File: src/rtl/pacman_move_ctrl.sv
// Pacman movement controller: one grid step per movement tick,
// with buffered turns resolved against an external synchronous wall map.
module pacman_move_ctrl #(
   parameter int GRID_W   = 16,
   parameter int GRID_H   = 16,
   parameter int START_X  = 1,
   parameter int START_Y  = 1,
   parameter int STEP_DIV = 2000000,
   localparam int XW = $clog2(GRID_W),
   localparam int YW = $clog2(GRID_H)
) (
   input  logic          clk,
   input  logic          reset,
   input  logic [3:0]    dir,
   input  logic          wall_rdata,
   output logic          wall_req,
   output logic [XW-1:0] wall_x,
   output logic [YW-1:0] wall_y,
   output logic [XW-1:0] pos_x,
   output logic [YW-1:0] pos_y,
   output logic [3:0]    cur_dir,
   output logic          moved,
   output logic          blocked,
   output logic          busy
);

   localparam int CW = $clog2(STEP_DIV);
   localparam logic [XW-1:0] XMAX = XW'(GRID_W - 1);
   localparam logic [YW-1:0] YMAX = YW'(GRID_H - 1);

   typedef enum logic [2:0] {
      IDLE,
      Q_DES,
      W_DES,
      Q_CUR,
      W_CUR
   } state_t;

   state_t        state;
   logic [CW-1:0] count;
   logic          tick;
   logic [3:0]    des_dir;
   logic          data_ph;
   logic [XW-1:0] dx, cx;
   logic [YW-1:0] dy, cy;

   // Neighbouring cell in direction d, wrapping at every edge.
   function automatic logic [XW+YW-1:0] step(
      input logic [3:0]    d,
      input logic [XW-1:0] x,
      input logic [YW-1:0] y
   );
      logic [XW-1:0] nx;
      logic [YW-1:0] ny;
      nx = x;
      ny = y;
      case (d)
         4'b0001: nx = (x == XMAX) ? '0 : x + 1'b1;
         4'b0100: nx = (x == '0) ? XMAX : x - 1'b1;
         4'b0010: ny = (y == YMAX) ? '0 : y + 1'b1;
         4'b1000: ny = (y == '0) ? YMAX : y - 1'b1;
         default: ;
      endcase
      return {nx, ny};
   endfunction

   assign {dx, dy} = step(des_dir, pos_x, pos_y);
   assign {cx, cy} = step(cur_dir, pos_x, pos_y);
   assign tick     = (count == CW'(STEP_DIV - 1));
   assign busy     = (state != IDLE);

   // Free-running movement tick divider.
   always_ff @(posedge clk) begin
      if (reset)
         count <= '0;
      else if (tick)
         count <= '0;
      else
         count <= count + 1'b1;
   end

   // Move FSM; each W state spans the request cycle and the data cycle.
   always_ff @(posedge clk) begin
      if (reset) begin
         state    <= IDLE;
         pos_x    <= XW'(START_X);
         pos_y    <= YW'(START_Y);
         cur_dir  <= '0;
         des_dir  <= '0;
         wall_req <= 1'b0;
         wall_x   <= '0;
         wall_y   <= '0;
         moved    <= 1'b0;
         blocked  <= 1'b0;
         data_ph  <= 1'b0;
      end else begin
         wall_req <= 1'b0;
         moved    <= 1'b0;
         blocked  <= 1'b0;
         case (state)
            IDLE: begin
               if (tick) begin
                  des_dir <= dir;
                  state   <= Q_DES;
               end
            end
            Q_DES: begin
               data_ph <= 1'b0;
               if ($onehot(des_dir)) begin
                  wall_x   <= dx;
                  wall_y   <= dy;
                  wall_req <= 1'b1;
                  state    <= W_DES;
               end else begin
                  state <= Q_CUR;
               end
            end
            W_DES: begin
               if (!data_ph) begin
                  data_ph <= 1'b1;
               end else if (!wall_rdata) begin
                  pos_x   <= wall_x;
                  pos_y   <= wall_y;
                  cur_dir <= des_dir;
                  moved   <= 1'b1;
                  state   <= IDLE;
               end else begin
                  state <= Q_CUR;
               end
            end
            Q_CUR: begin
               data_ph <= 1'b0;
               if (cur_dir == 4'b0000) begin
                  blocked <= 1'b1;
                  state   <= IDLE;
               end else begin
                  wall_x   <= cx;
                  wall_y   <= cy;
                  wall_req <= 1'b1;
                  state    <= W_CUR;
               end
            end
            W_CUR: begin
               if (!data_ph) begin
                  data_ph <= 1'b1;
               end else begin
                  if (!wall_rdata) begin
                     pos_x <= wall_x;
                     pos_y <= wall_y;
                     moved <= 1'b1;
                  end else begin
                     cur_dir <= '0;
                     blocked <= 1'b1;
                  end
                  state <= IDLE;
               end
            end
            default: state <= IDLE;
         endcase
      end
   end

endmodule

File: config.mk
export PLATFORM = asap7
export DESIGN_NAME = pacman_move_ctrl
export DESIGN_NICKNAME = d
export VERILOG_FILES = /design/src/rtl/pacman_move_ctrl.sv
export SDC_FILE = /design/constraint.sdc
export NUM_CORES = 1
export LEC_CHECK = 0
export BUFFER_PORTS_ARGS = -buffer_cell BUFx2_ASAP7_75t_R
export CORE_AREA = 2 2 10.9 11.1
export CORNER = TC
export DETAILED_ROUTE_END_ITERATION = 7
export DIE_AREA = 0 0 12.9 13.1
export GPL_ROUTABILITY_DRIVEN = 0
export MAX_ROUTING_LAYER = M5
export PLACE_DENSITY = 0.77
export SYNTH_ARGS = -nofsm -noshare
export SYNTH_HDL_FRONTEND = slang
export SYNTH_SLANG_ARGS = --single-unit
File: constraint.sdc
# times in ps, capacitances in fF
create_clock -name clk -period 305 [get_ports clk]
set_clock_uncertainty 20 [all_clocks]
set_input_delay 91.5 -clock clk [delete_from_list [all_inputs] [get_ports clk]]
set_output_delay 91.5 -clock clk [all_outputs]
set_load 5 [all_outputs]
Word-level counts from Yosys, hierarchy flattened
Cells that the tools add are included.
- bitwise logic cells: 3
- add/subtract/negate cells: 8
- equality and inequality tests: 23
- mux-type cells: 35
- reductions and logical operators: 17
- operators with widths (operator ; number):
    $pmux 4 s2 ; 7
    $mux 4 ; 12
    $add 21x1->21 const B ; 1
    $eq 21x21->1 const B ; 1
    $eq 4x4->1 const B ; 4
    $pmux 3 s5 ; 1
    $ne 2x2->1 const B ; 7
    $logic_not 4->1 ; 3
    $mux 3 ; 4
    $reduce_and 3->1 ; 3
    $add 4x1->4 const B ; 2
    $eq 4x1->1 const B ; 2
    $eq 4x2->1 const B ; 2
    $eq 4x3->1 const B ; 2
    $sub 4x1->4 const B ; 2
    $mux 1 ; 7
    $eq 3x1->1 const B ; 2
    $eq 3x2->1 const B ; 2
    $pmux 1 s2 ; 3
    $reduce_bool 2->1 ; 3
    $reduce_or 2->1 ; 3
    $reduce_and 5->1 ; 1
    $add 1x1->2 ; 2
    $add 2x2->3 ; 1
    other kinds (7) ; 9
- output and inout bits: 24
- logic and storage cells: 98
- register bits: 52
- bits of input ports: 7

Depth between registers and ports, before layout
Gate-level depths: netlist of run 1.
- word-level depth: 5
- mapped depth: 8
- mapped depth without buffers: 6

Least setup slack after synthesis of run 1
OpenSTA, ideal clock, no wires.
- kind: register -> register
- start point: reg count[0]
- end point: reg des_dir[1]
- stages on the path, launching flop included: 8
- path buffers: 1
- required time: 264.9 ps
- arrival time: 302.5 ps
- setup time: 20.1 ps
- period minus slack after synthesis: 342.6 ps
- path slack: -37.6 ps
- path through: DFFHQNx1 -> OR5x1 -> OR2x6 -> OR5x1 -> OR3x1 -> BUFx6f -> NAND2x1 -> OA211x2
- cells in the longest elaborated chain, start to end: 2
- RTL lines (what ; RTL line ; text):
    start, declared ; 40 ; logic [CW-1:0] count;
    start signal, assigned ; 79 ; count <= count + 1'b1;
    $eq 21x21->1 ; 69 ; assign tick = (count == CW'(STEP_DIV - 1));
    $reduce_and 2->1 (no source line) ; n/a ;
    end signal, assigned ; 103 ; des_dir <= dir;
    end, declared ; 42 ; logic [3:0] des_dir;
Every way passes these cells.
A chain may end at the register's enable or synchronous reset.

Worst setup path after layout of run 1
- start point: reg count[0]
- end point: reg count[20]
- cells in the longest elaborated chain, start to end: 2
- elaborated cells on any way between the ends: 3
- classes of those cells: add/sub (1); eq/ne (1); reduce/logical (1)
- RTL lines (what):
    branches (longest 2 deep; another with $add 21x1->21)
Several ways; the timed one is not identified.

==> impl_metrics.env, run 1 <==
export IMPL_synth_largest_area_cell="DFFHQNx1"
export IMPL_power_leakage_nw=62.1
export IMPL_startpoint_type="flop"
export IMPL_final_common_cell="BUFx3"
export IMPL_min_path_type="primary input to flop"
export IMPL_yosysUniqueCellTypes=28
export IMPL_p_int_uw=232
export IMPL_drc=0
export IMPL_crit_type="flop to flop"
export IMPL_clockPowerShare=0.324
export IMPL_cts_sinks=52
export IMPL_clkLatencyLatePin_ps=65
export IMPL_initialDrtViolationCount=82
export IMPL_grt_pass1_vias=2931
export IMPL_outcome="finished, violations left"
export IMPL_yosys_warnings=1
export IMPL_fin_util=0.657
export IMPL_slew_violations=0
export IMPL_clock_path_buffers=2
export IMPL_globalRouteTotalUtil=0.0779
export IMPL_violations="negative setup slack"
export IMPL_required_ps=343
export IMPL_die_area_sq_um=169
export IMPL_wl_m3_um=411
export IMPL_swShare=0.262
export IMPL_clk_pin_slew_worst_paths_ps=60
export IMPL_die_w_um=12.9
export IMPL_syn2layout_area_growth_pct=25.2
export IMPL_clockRootBuffer="BUFx2"
export IMPL_cts_htree_levels=2
export IMPL_power_uw=314
export IMPL_seq_power_share=0.642
export IMPL_drive_above_1_share=0.477
export IMPL_drt_wl_total_um=839
export IMPL_final_setup_viol_count=41
export IMPL_power_density_nw_per_um2=6100
export IMPL_min_period_over_period=1.09
export IMPL_min_delay_path_depth=2
export IMPL_io_buffers=30
export IMPL_endpoint_kind="flop"
export IMPL_max_freq_mhz=3000
export IMPL_cts_made_buffers=5
export IMPL_start_util=0.524
export IMPL_finalCriticalPeriod_ps=334
export IMPL_wl_m2_um=346
export IMPL_synth_top_cells_by_area="DFFHQNx1, NAND2x1, AND3x1"
export IMPL_synth_area_per_cell_sq_um=0.124
export IMPL_grt_start_max_net_pins=25
export IMPL_dp_cells=448
export IMPL_reg2reg_depth=7
export IMPL_fin_nets=425
export IMPL_gr_total_overflow=0
export IMPL_final_cell_mix="BUFx3, DFFHQNx1, NAND2x1, INVx1"
export IMPL_seq_area_frac_synth=0.369
export IMPL_synth_seq_cells=52
export IMPL_ant_nets=0
export IMPL_syn_area_sq_um=41.1
export IMPL_worst_ep_arrival_time_ps=372
export IMPL_n_antenna_cell=0
export IMPL_min_to="des_dir[0]"
export IMPL_worst_path_max_fanout=4
export IMPL_vias=3163
export IMPL_boundaryPins=31
export IMPL_routedWlPerCell_um=1.73
export IMPL_r2r_setup_slack_ps=-29
export IMPL_rsz0062_at_grt="true"
export IMPL_relSlewSlack=0.760
export IMPL_firstDrtPassIters=4
export IMPL_finalHoldViolCount=0
export IMPL_switchingPower_uw=82.4
export IMPL_core_sq_um=78.4
export IMPL_wl_m4_um=57
export IMPL_die_y_um=13.1
export IMPL_timing_final_ws_setup_ps=-28.8
export IMPL_vdd_drop_max_v=0.00223
export IMPL_r2r_start="count[0]"
export IMPL_drv_cap=0
export IMPL_grt_first_pass_wirelength_um=1350
export IMPL_cts_tree="built"
export IMPL_vias_per_cell=6.52
export IMPL_stdcell_count=485
export IMPL_combPwrFrac=0.035
export IMPL_max_slew_worst_pin_slew_ps=76.9
export IMPL_num_rows=33
export IMPL_worstHoldStart="dir[0]"
export IMPL_syn_nets=340
export IMPL_rr_endpoint="count[20]"
export IMPL_fillers=415
export IMPL_postSynthCellCount=333
export IMPL_yosys_area_top_type_share=0.369
export IMPL_hpwl_um=596
==> metrics by stage <==
stage / hold WS [ps] / TNS, ps / setup WS (ps) / instance area (sq um)
finish: 33.5 / -557 / -28.8 / 51.5
global route: 28.9 / -838 / -36.4 / 51.5
CTS: 32.1 / -422 / -27.1 / 50.3
detailed placement: 45.7 / -357 / -26.3 / 47.3
global placement: 46.0 / -271 / -22.4 / 47.3
floorplan: 43.4 / -221 / -37.5 / 41.4
==> area by class of cell <==
cell class,count,area [sq um],area share
clock buffers,5,0.365,0.00708
clock inverters,3,0.379,0.00736
inverters,43,2.07,0.0402
multi-input cells,219,23.0,0.447
flip-flops and latches,52,15.2,0.295
well taps,66,1.92,0.0374
repair buffers,97,8.54,0.166
==> cell usage after synthesis (all sizes together) <==
| cell type | count |
|---|---|
| DFFHQN | 52 |
| INV | 43 |
| NAND2 | 38 |
| AND3 | 31 |
| BUF | 20 |
| OA211 | 19 |
| AND2 | 16 |
| OR3 | 16 |
| AO21 | 14 |
| OR2 | 14 |
| XNOR2 | 9 |
| OA21 | 8 |
| OR4 | 8 |
| XOR2 | 8 |
| AND5 | 6 |
| OAI22 | 6 |
| NOR2 | 5 |
| AND4 | 4 |
| OAI21 | 4 |
| AO221 | 3 |
| OR5 | 3 |
| AO222 | 2 |
| AO32 | 2 |
| AOI21 | 2 |
==> per-layer routing <==
layer	vias to the layer above	share of wire	GRT usage
M1	1306	-	-
M2	1694	0.41	0.142
M3	143	0.49	0.117
M4	20	0.068	0.0146
M5	0	0.029	0.0167
M6	0	0	-
M7	-	0	-
==> worst max-delay path, cell delays in order (launching register included) <==
cell	delay (ps)
DFFHQNx1	64
OR5x1	57
BUFx3	24
OR4x1	47
OR3x1	36
OR2x2	27
XOR2x2	32
AND2x2	19
==> power groups by stage <==
stage	Combinational [mW]	Clock (mW)	Sequential (mW)
after global routing	0.0115	0.109	0.202
final	0.0109	0.102	0.201
after detailed placement	0.0106	0	0.211
after CTS	0.0110	0.102	0.201
after global placement	0.0105	0	0.211
after floorplan	0.00715	0	0.211
==> worst max-delay path by stage <==
stage | to | slack [ps] | start
floorplan | des_dir[1] | -37 | count[0]
global placement | des_dir[2] | -22 | count[4]
detailed placement | des_dir[1] | -26 | count[4]
CTS | des_dir[0] | -27 | count[4]
global route | des_dir[0] | -36 | count[0]
finish | count[20] | -29 | count[0]
==> state kept, by name, summed over array words and instances, names as in the netlist <==
name / count
moved: 1
wall_y: 4
des_dir: 4
count: 21
data_ph: 1
pos_y: 4
wall_x: 4
wall_req: 1
cur_dir: 4
pos_x: 4
state: 3
blocked: 1
==> kinds of logic (layout without fill, tap and decap cells) <==
family,count (synthesis),count (layout),synth area share
DFF,52,52,0.369
xor gates and xnor gates,17,17,0.0663
AOI/OAI and AO/OA,60,61,0.167
buffers and inverters,63,148,0.0858
and+or+nand+nor,141,141,0.313
==> what timing repair did <==
action                                  CTS  global route
setup buffers                            19            11
cloned                                    1             1
pin swaps                                16            31
resized for setup                        19            16
endpoints found under the setup margin   43            47
hold buffers                              0             0
No activity file was read; power rests on OpenSTA's default activity.
==> inputs of run 2 (changes only) <==
--- a/config.mk
+++ b/config.mk
@@ -6,13 +6,13 @@
 export NUM_CORES = 1
 export LEC_CHECK = 0
 export BUFFER_PORTS_ARGS = -buffer_cell BUFx2_ASAP7_75t_R
-export CORE_AREA = 2 2 10.9 11.1
+export CORE_AREA = 2 2 10.5 10.7
 export CORNER = TC
 export DETAILED_ROUTE_END_ITERATION = 7
-export DIE_AREA = 0 0 12.9 13.1
+export DIE_AREA = 0 0 12.5 12.7
 export GPL_ROUTABILITY_DRIVEN = 0
 export MAX_ROUTING_LAYER = M5
-export PLACE_DENSITY = 0.77
+export PLACE_DENSITY = 0.8
 export SYNTH_ARGS = -nofsm -noshare
 export SYNTH_HDL_FRONTEND = slang
 export SYNTH_SLANG_ARGS = --single-unit
==> constraint.sdc (replaced) <==
# times in ps, capacitances in fF
create_clock -name clk -period 310 [get_ports clk]
set_clock_uncertainty 20 [all_clocks]
set_input_delay 93 -clock clk [delete_from_list [all_inputs] [get_ports clk]]
set_output_delay 93 -clock clk [all_outputs]
set_load 5 [all_outputs]
==> run 2 against run 1 <==
  * The run still ends with negative setup slack unresolved
  * Global-route usage is essentially flat
  * Register-to-register slack gained 11 ps
  * Critical path depth did not move
  * Clock-buffer cell count up 1
  * Sequential cell count stayed put
  * Worst setup slack improved by 11 ps
  * Cell count stayed put
  * Die area shrank 6.1%
  * Non-clock buffer count up 5
  * First-iteration DRC count down 11%
  * Sequential power is essentially flat
  * Sequential share of layout area rose by 0.11 points
  * Highest routed layer unchanged
==> impl_metrics.env, run 2 (synthesis results as in run 1) <==
export IMPL_die_w_um=12.5
export IMPL_crit_type="flop to flop"
export IMPL_globalRouteTotalUtil=0.0776
export IMPL_largest_register="count"
export IMPL_io_buffers=30
export IMPL_routedWlPerCell_um=1.67
export IMPL_slew_violations=0
export IMPL_cts_sinks=52
export IMPL_endpoint_kind="flop"
export IMPL_finalHoldViolCount=0
export IMPL_num_rows=31
export IMPL_required_ps=340
export IMPL_vias=3187
export IMPL_vias_per_cell=6.57
export IMPL_worst_ep_arrival_time_ps=357
export IMPL_final_cell_mix="BUFx3, DFFHQNx1, INVx1, NAND2x1, BUFx2"
export IMPL_finalCriticalPeriod_ps=328
export IMPL_place_ws_ps=-30.1
export IMPL_firstDrtPassIters=4
export IMPL_die_y_um=12.7
export IMPL_boundaryPins=31
export IMPL_min_path_type="primary input to flop"
export IMPL_grt_pass1_vias=2797
export IMPL_gr_total_overflow=0
export IMPL_cts_made_buffers=5
export IMPL_clkLatencyLatePin_ps=60
export IMPL_timing_final_ws_setup_ps=-17.5
export IMPL_rsz0062_at_grt="true"
export IMPL_largest_reg_flops=21
export IMPL_max_freq_mhz=3050
export IMPL_drive_above_1_share=0.466
export IMPL_ant_nets=0
export IMPL_cts_tree="built"
export IMPL_relSlewSlack=0.771
export IMPL_initialDrtViolationCount=73
export IMPL_violations="negative setup slack"
export IMPL_syn2layout_area_growth_pct=24.6
export IMPL_core_sq_um=70.5
export IMPL_startpoint_type="flop"
export IMPL_power_leakage_nw=62.1
export IMPL_drv_cap=0
export IMPL_max_slew_worst_pin_slew_ps=73.2
export IMPL_vdd_drop_max_v=0.00185
export IMPL_drc=0
export IMPL_dp_cells=443
export IMPL_worst_path_max_fanout=3
export IMPL_fin_util=0.727
export IMPL_grt_start_max_net_pins=25
export IMPL_clock_path_buffers=2
export IMPL_final_common_cell="BUFx3"
export IMPL_min_period_over_period=1.06
export IMPL_n_antenna_cell=0
export IMPL_die_area_sq_um=159
export IMPL_hpwl_um=596
export IMPL_stdcell_count=485
export IMPL_cts_hold_buf=0
export IMPL_grt_first_pass_wirelength_um=1280
export IMPL_power_density_nw_per_um2=5790
export IMPL_clk_pin_slew_worst_paths_ps=48
export IMPL_outcome="finished, violations left"
export IMPL_fin_nets=429
export IMPL_clockRootBuffer="BUFx2"
export IMPL_final_setup_viol_count=16
export IMPL_start_util=0.583
export IMPL_drt_wl_total_um=808
export IMPL_cts_htree_levels=2
-- run 2: routing by layer --
metal	GRT usage	wire length [um]	vias up
M7	-	0	-
M6	-	0	0
M5	0.0157	20	0
M4	0.0166	69	28
M3	0.116	397	169
M2	0.141	320	1678
M1	-	-	1312
-- run 2: final timing paths --
kind / cells after the start / slack [ps] / from / end
setup reg to reg: 7 / -18 / count[3] / count[20]
hold / removal: 2 / 37 / dir[2] / des_dir[2]
setup / recovery: 7 / -18 / count[3] / count[20]
hold reg to reg: 2 / 45 / count[19] / count[19]
-- run 2: cell type report --
type | count | area (sq um)
multi-input cells | 218 | 22.6
fillers | 364 | 19.2
flip-flops and latches | 52 | 15.2
repair buffers | 102 | 9.03
inverters | 43 | 1.98
well taps | 62 | 1.81
clock buffers | 6 | 0.437
clock inverters | 2 | 0.190
-- run 2: per-stage QoR --
| stage | total power, mW | hold WS (ps) | setup TNS, ps | instance area (sq um) |
|---|---|---|---|---|
| floorplan | 0.214 | 43.4 | -175 | 41.2 |
| global placement | 0.217 | 46.0 | -163 | 46.9 |
| detailed placement | 0.217 | 46.0 | -201 | 46.9 |
| CTS | 0.297 | 36.7 | -144 | 48.8 |
| global route | 0.304 | 32.3 | -324 | 51.3 |
| finish | 0.297 | 36.8 | -185 | 51.3 |
-- run 2: worst max-delay path, cell delays in order (launching register included) --
cell and delay (ps):
DFFHQNx1 62, OR5x1 57, BUFx3 24, OR4x1 41, OR3x1 36, OR2x2 27
XOR2x2 32, AND2x2 19
-- run 2: where the power goes --
part | leakage [nW] | total, mW | switching, mW | internal (mW)
Clock | 0.639 | 0.0889 | 0.0654 | 0.0235
Sequential | 11.4 | 0.198 | 0.000472 | 0.198
Combinational | 50.0 | 0.00999 | 0.00536 | 0.00458
Total | 62.1 | 0.297 | 0.0712 | 0.226
-- run 2: repair_timing --
item | 4_1_cts | 5_1_grt
cloned | 0 | 0
setup buffers | 11 | 23
endpoints found under the setup margin | 22 | 36
pin swaps | 12 | 9
gates resized for setup | 13 | 14
==> inputs of run 3 (changes only) <==
--- a/config.mk
+++ b/config.mk
@@ -16,3 +16,4 @@
 export SYNTH_ARGS = -nofsm -noshare
 export SYNTH_HDL_FRONTEND = slang
 export SYNTH_SLANG_ARGS = --single-unit
+export TNS_END_PERCENT = 50
==> run 3 against run 2 <==
  * The run still ends with negative setup slack unresolved
  * Clock power rose by 7.6%
  * Final area fell by 3.0%
  * Via count fell by 3.4%
  * Cell count fell by 5.2%
  * Worst hold slack got worse by 1.1 ps
  * Fmax fell by 3.0%
  * Non-clock buffer count fell by 26
  * Clock-buffer cell count fell by 1
  * Combinational power rose by 11%
  * Sequential cell count did not move
  * Critical path depth fell by 1
  * Utilization fell by 2.2 points
  * Critical path type unchanged
  * Largest cell class unchanged
  * Largest power group unchanged
==> impl_metrics.env, run 3 (synthesis results as in run 1) <==
export IMPL_drt_wl_total_um=784
export IMPL_final_cell_mix="DFFHQNx1, BUFx3, NAND2x1"
export IMPL_groute_layer_m3_usage=0.118
export IMPL_die_area_sq_um=159
export IMPL_gr_total_overflow=0
export IMPL_required_ps=339
export IMPL_cts_htree_levels=2
export IMPL_design_area_sq_um=49.7
export IMPL_vias_per_cell=6.69
export IMPL_hpwl_um=586
export IMPL_relSlewSlack=0.789
export IMPL_grt_first_pass_wirelength_um=1270
export IMPL_cts_made_buffers=5
export IMPL_max_freq_mhz=2960
export IMPL_initialDrtViolationCount=94
export IMPL_vdd_drop_max_v=0.00190
export IMPL_min_period_over_period=1.09
export IMPL_power_leakage_nw=57.6
export IMPL_finalHoldViolCount=0
export IMPL_routedWlPerCell_um=1.70
export IMPL_drv_cap=0
export IMPL_fillers=366
export IMPL_clk_pin_slew_worst_paths_ps=55
export IMPL_timing_final_ws_setup_ps=-27.5
export IMPL_clock_path_buffers=2
export IMPL_cts_tree="built"
export IMPL_ant_nets=0
export IMPL_vias=3078
export IMPL_num_rows=31
export IMPL_power_uw=305
export IMPL_power_density_nw_per_um2=6140
export IMPL_largest_reg_flops=21
export IMPL_worst_path_max_fanout=8
export IMPL_drive_above_1_share=0.450
export IMPL_syn2layout_area_growth_pct=20.8
export IMPL_violations="negative setup slack"
export IMPL_globalRouteTotalUtil=0.0769
export IMPL_largest_register="count"
export IMPL_die_y_um=12.7
export IMPL_regArea_sq_um=15.2
export IMPL_worst_ep_arrival_time_ps=366
export IMPL_grt_pass1_vias=2832
export IMPL_final_common_cell="DFFHQNx1"
export IMPL_min_path_type="primary input to flop"
export IMPL_min_delay_path_depth=2
export IMPL_start_util=0.583
export IMPL_rsz0062_at_grt="true"
export IMPL_boundaryPins=31
export IMPL_final_setup_viol_count=23
export IMPL_use_m2=0.136
export IMPL_reg2reg_depth=6
export IMPL_grt_start_max_net_pins=25
export IMPL_crit_type="flop to flop"
export IMPL_max_slew_worst_pin_slew_ps=67.6
export IMPL_drc=0
export IMPL_multi_input_area_sq_um=22.8
export IMPL_clockRootBuffer="BUFx2"
export IMPL_clkLatencyLatePin_ps=62
export IMPL_placed_area_sq_um=46.7
export IMPL_finalCriticalPeriod_ps=337
export IMPL_cts_sinks=52
export IMPL_m4_usage=0.0161
export IMPL_grt_busiest_layer="M2"
export IMPL_startpoint_type="flop"
export IMPL_fin_nets=404
export IMPL_endpoint_kind="flop"
export IMPL_tns_ps=-244
export IMPL_io_buffers=30
export IMPL_die_w_um=12.5
export IMPL_firstDrtPassIters=4
export IMPL_n_antenna_cell=0
export IMPL_slew_violations=0
export IMPL_outcome="finished, violations left"
export IMPL_core_sq_um=70.5
==> run 3: cell count changes in the layout (fill, tap and decap cells not counted), moves of 2 or more <==
cell and change:
INVx5 +2, BUFx3 -29, INVx2 +7, INVx1 -8, BUFx2 -2, BUFx4f +3
==> run 3: layer usage <==
layer  part of all wire  routed length [um]
M7                    0                   0
M6                    0                   0
M5                0.020                  16
M4                0.085                  67
M3                 0.50                 394
M2                 0.39                 306
==> run 3: critical path, cell delays in order (launching register included) <==
cell and delay, ps:
DFFHQNx1 63, OR5x1 65, OR2x6 33, OR5x1 49
OR3x2 50, NAND2x1 16, OA211x2 28
==> run 3: power by group <==
part           switching (mW)  total, mW  leakage (nW)  internal, mW
logic                 0.00564     0.0111          45.5       0.00538
clock network          0.0719     0.0957         0.739        0.0238
registers            0.000485      0.198          11.4         0.198
==> run 3: worst paths after layout <==
check,endpoint,slack [ps],from
max,des_dir[0],-27,count[0]
min,des_dir[1],36,dir[1]
max reg2reg,des_dir[0],-27,count[0]
min reg2reg,count[4],44,count[4]
==> run 3: through the flow <==
| step | hold WS (ps) | utilization | setup slack (ps) | std cells |
|---|---|---|---|---|
| detailed placement | 45.5 | 0.662 | -39.3 | 440 |
| floorplan | 43.4 | - | -32.5 | 333 |
| global route | 31.3 | 0.705 | -34.4 | 460 |
| finish | 35.8 | 0.705 | -27.5 | 460 |
| global placement | 44.9 | 0.662 | -36.1 | 440 |
| CTS | 35.2 | 0.689 | -27.0 | 457 |
==> run 3: final cells by class <==
cell class,instances,share of cell area
multi-input cells,219,0.458
flip-flops and latches,52,0.305
repair buffers,76,0.139
inverters,43,0.0428
well taps,62,0.0364
clock inverters,3,0.0106
clock buffers,5,0.00733
==> run 3: what timing repair did <==
| action | CTS | global route |
|---|---|---|
| hold buffers | 0 | 0 |
| gates cloned | 0 | 1 |
| endpoints found under the setup margin | 33 | 48 |
| pin swaps | 11 | 16 |
| setup buffers | 9 | 2 |
| resized for setup | 15 | 27 |
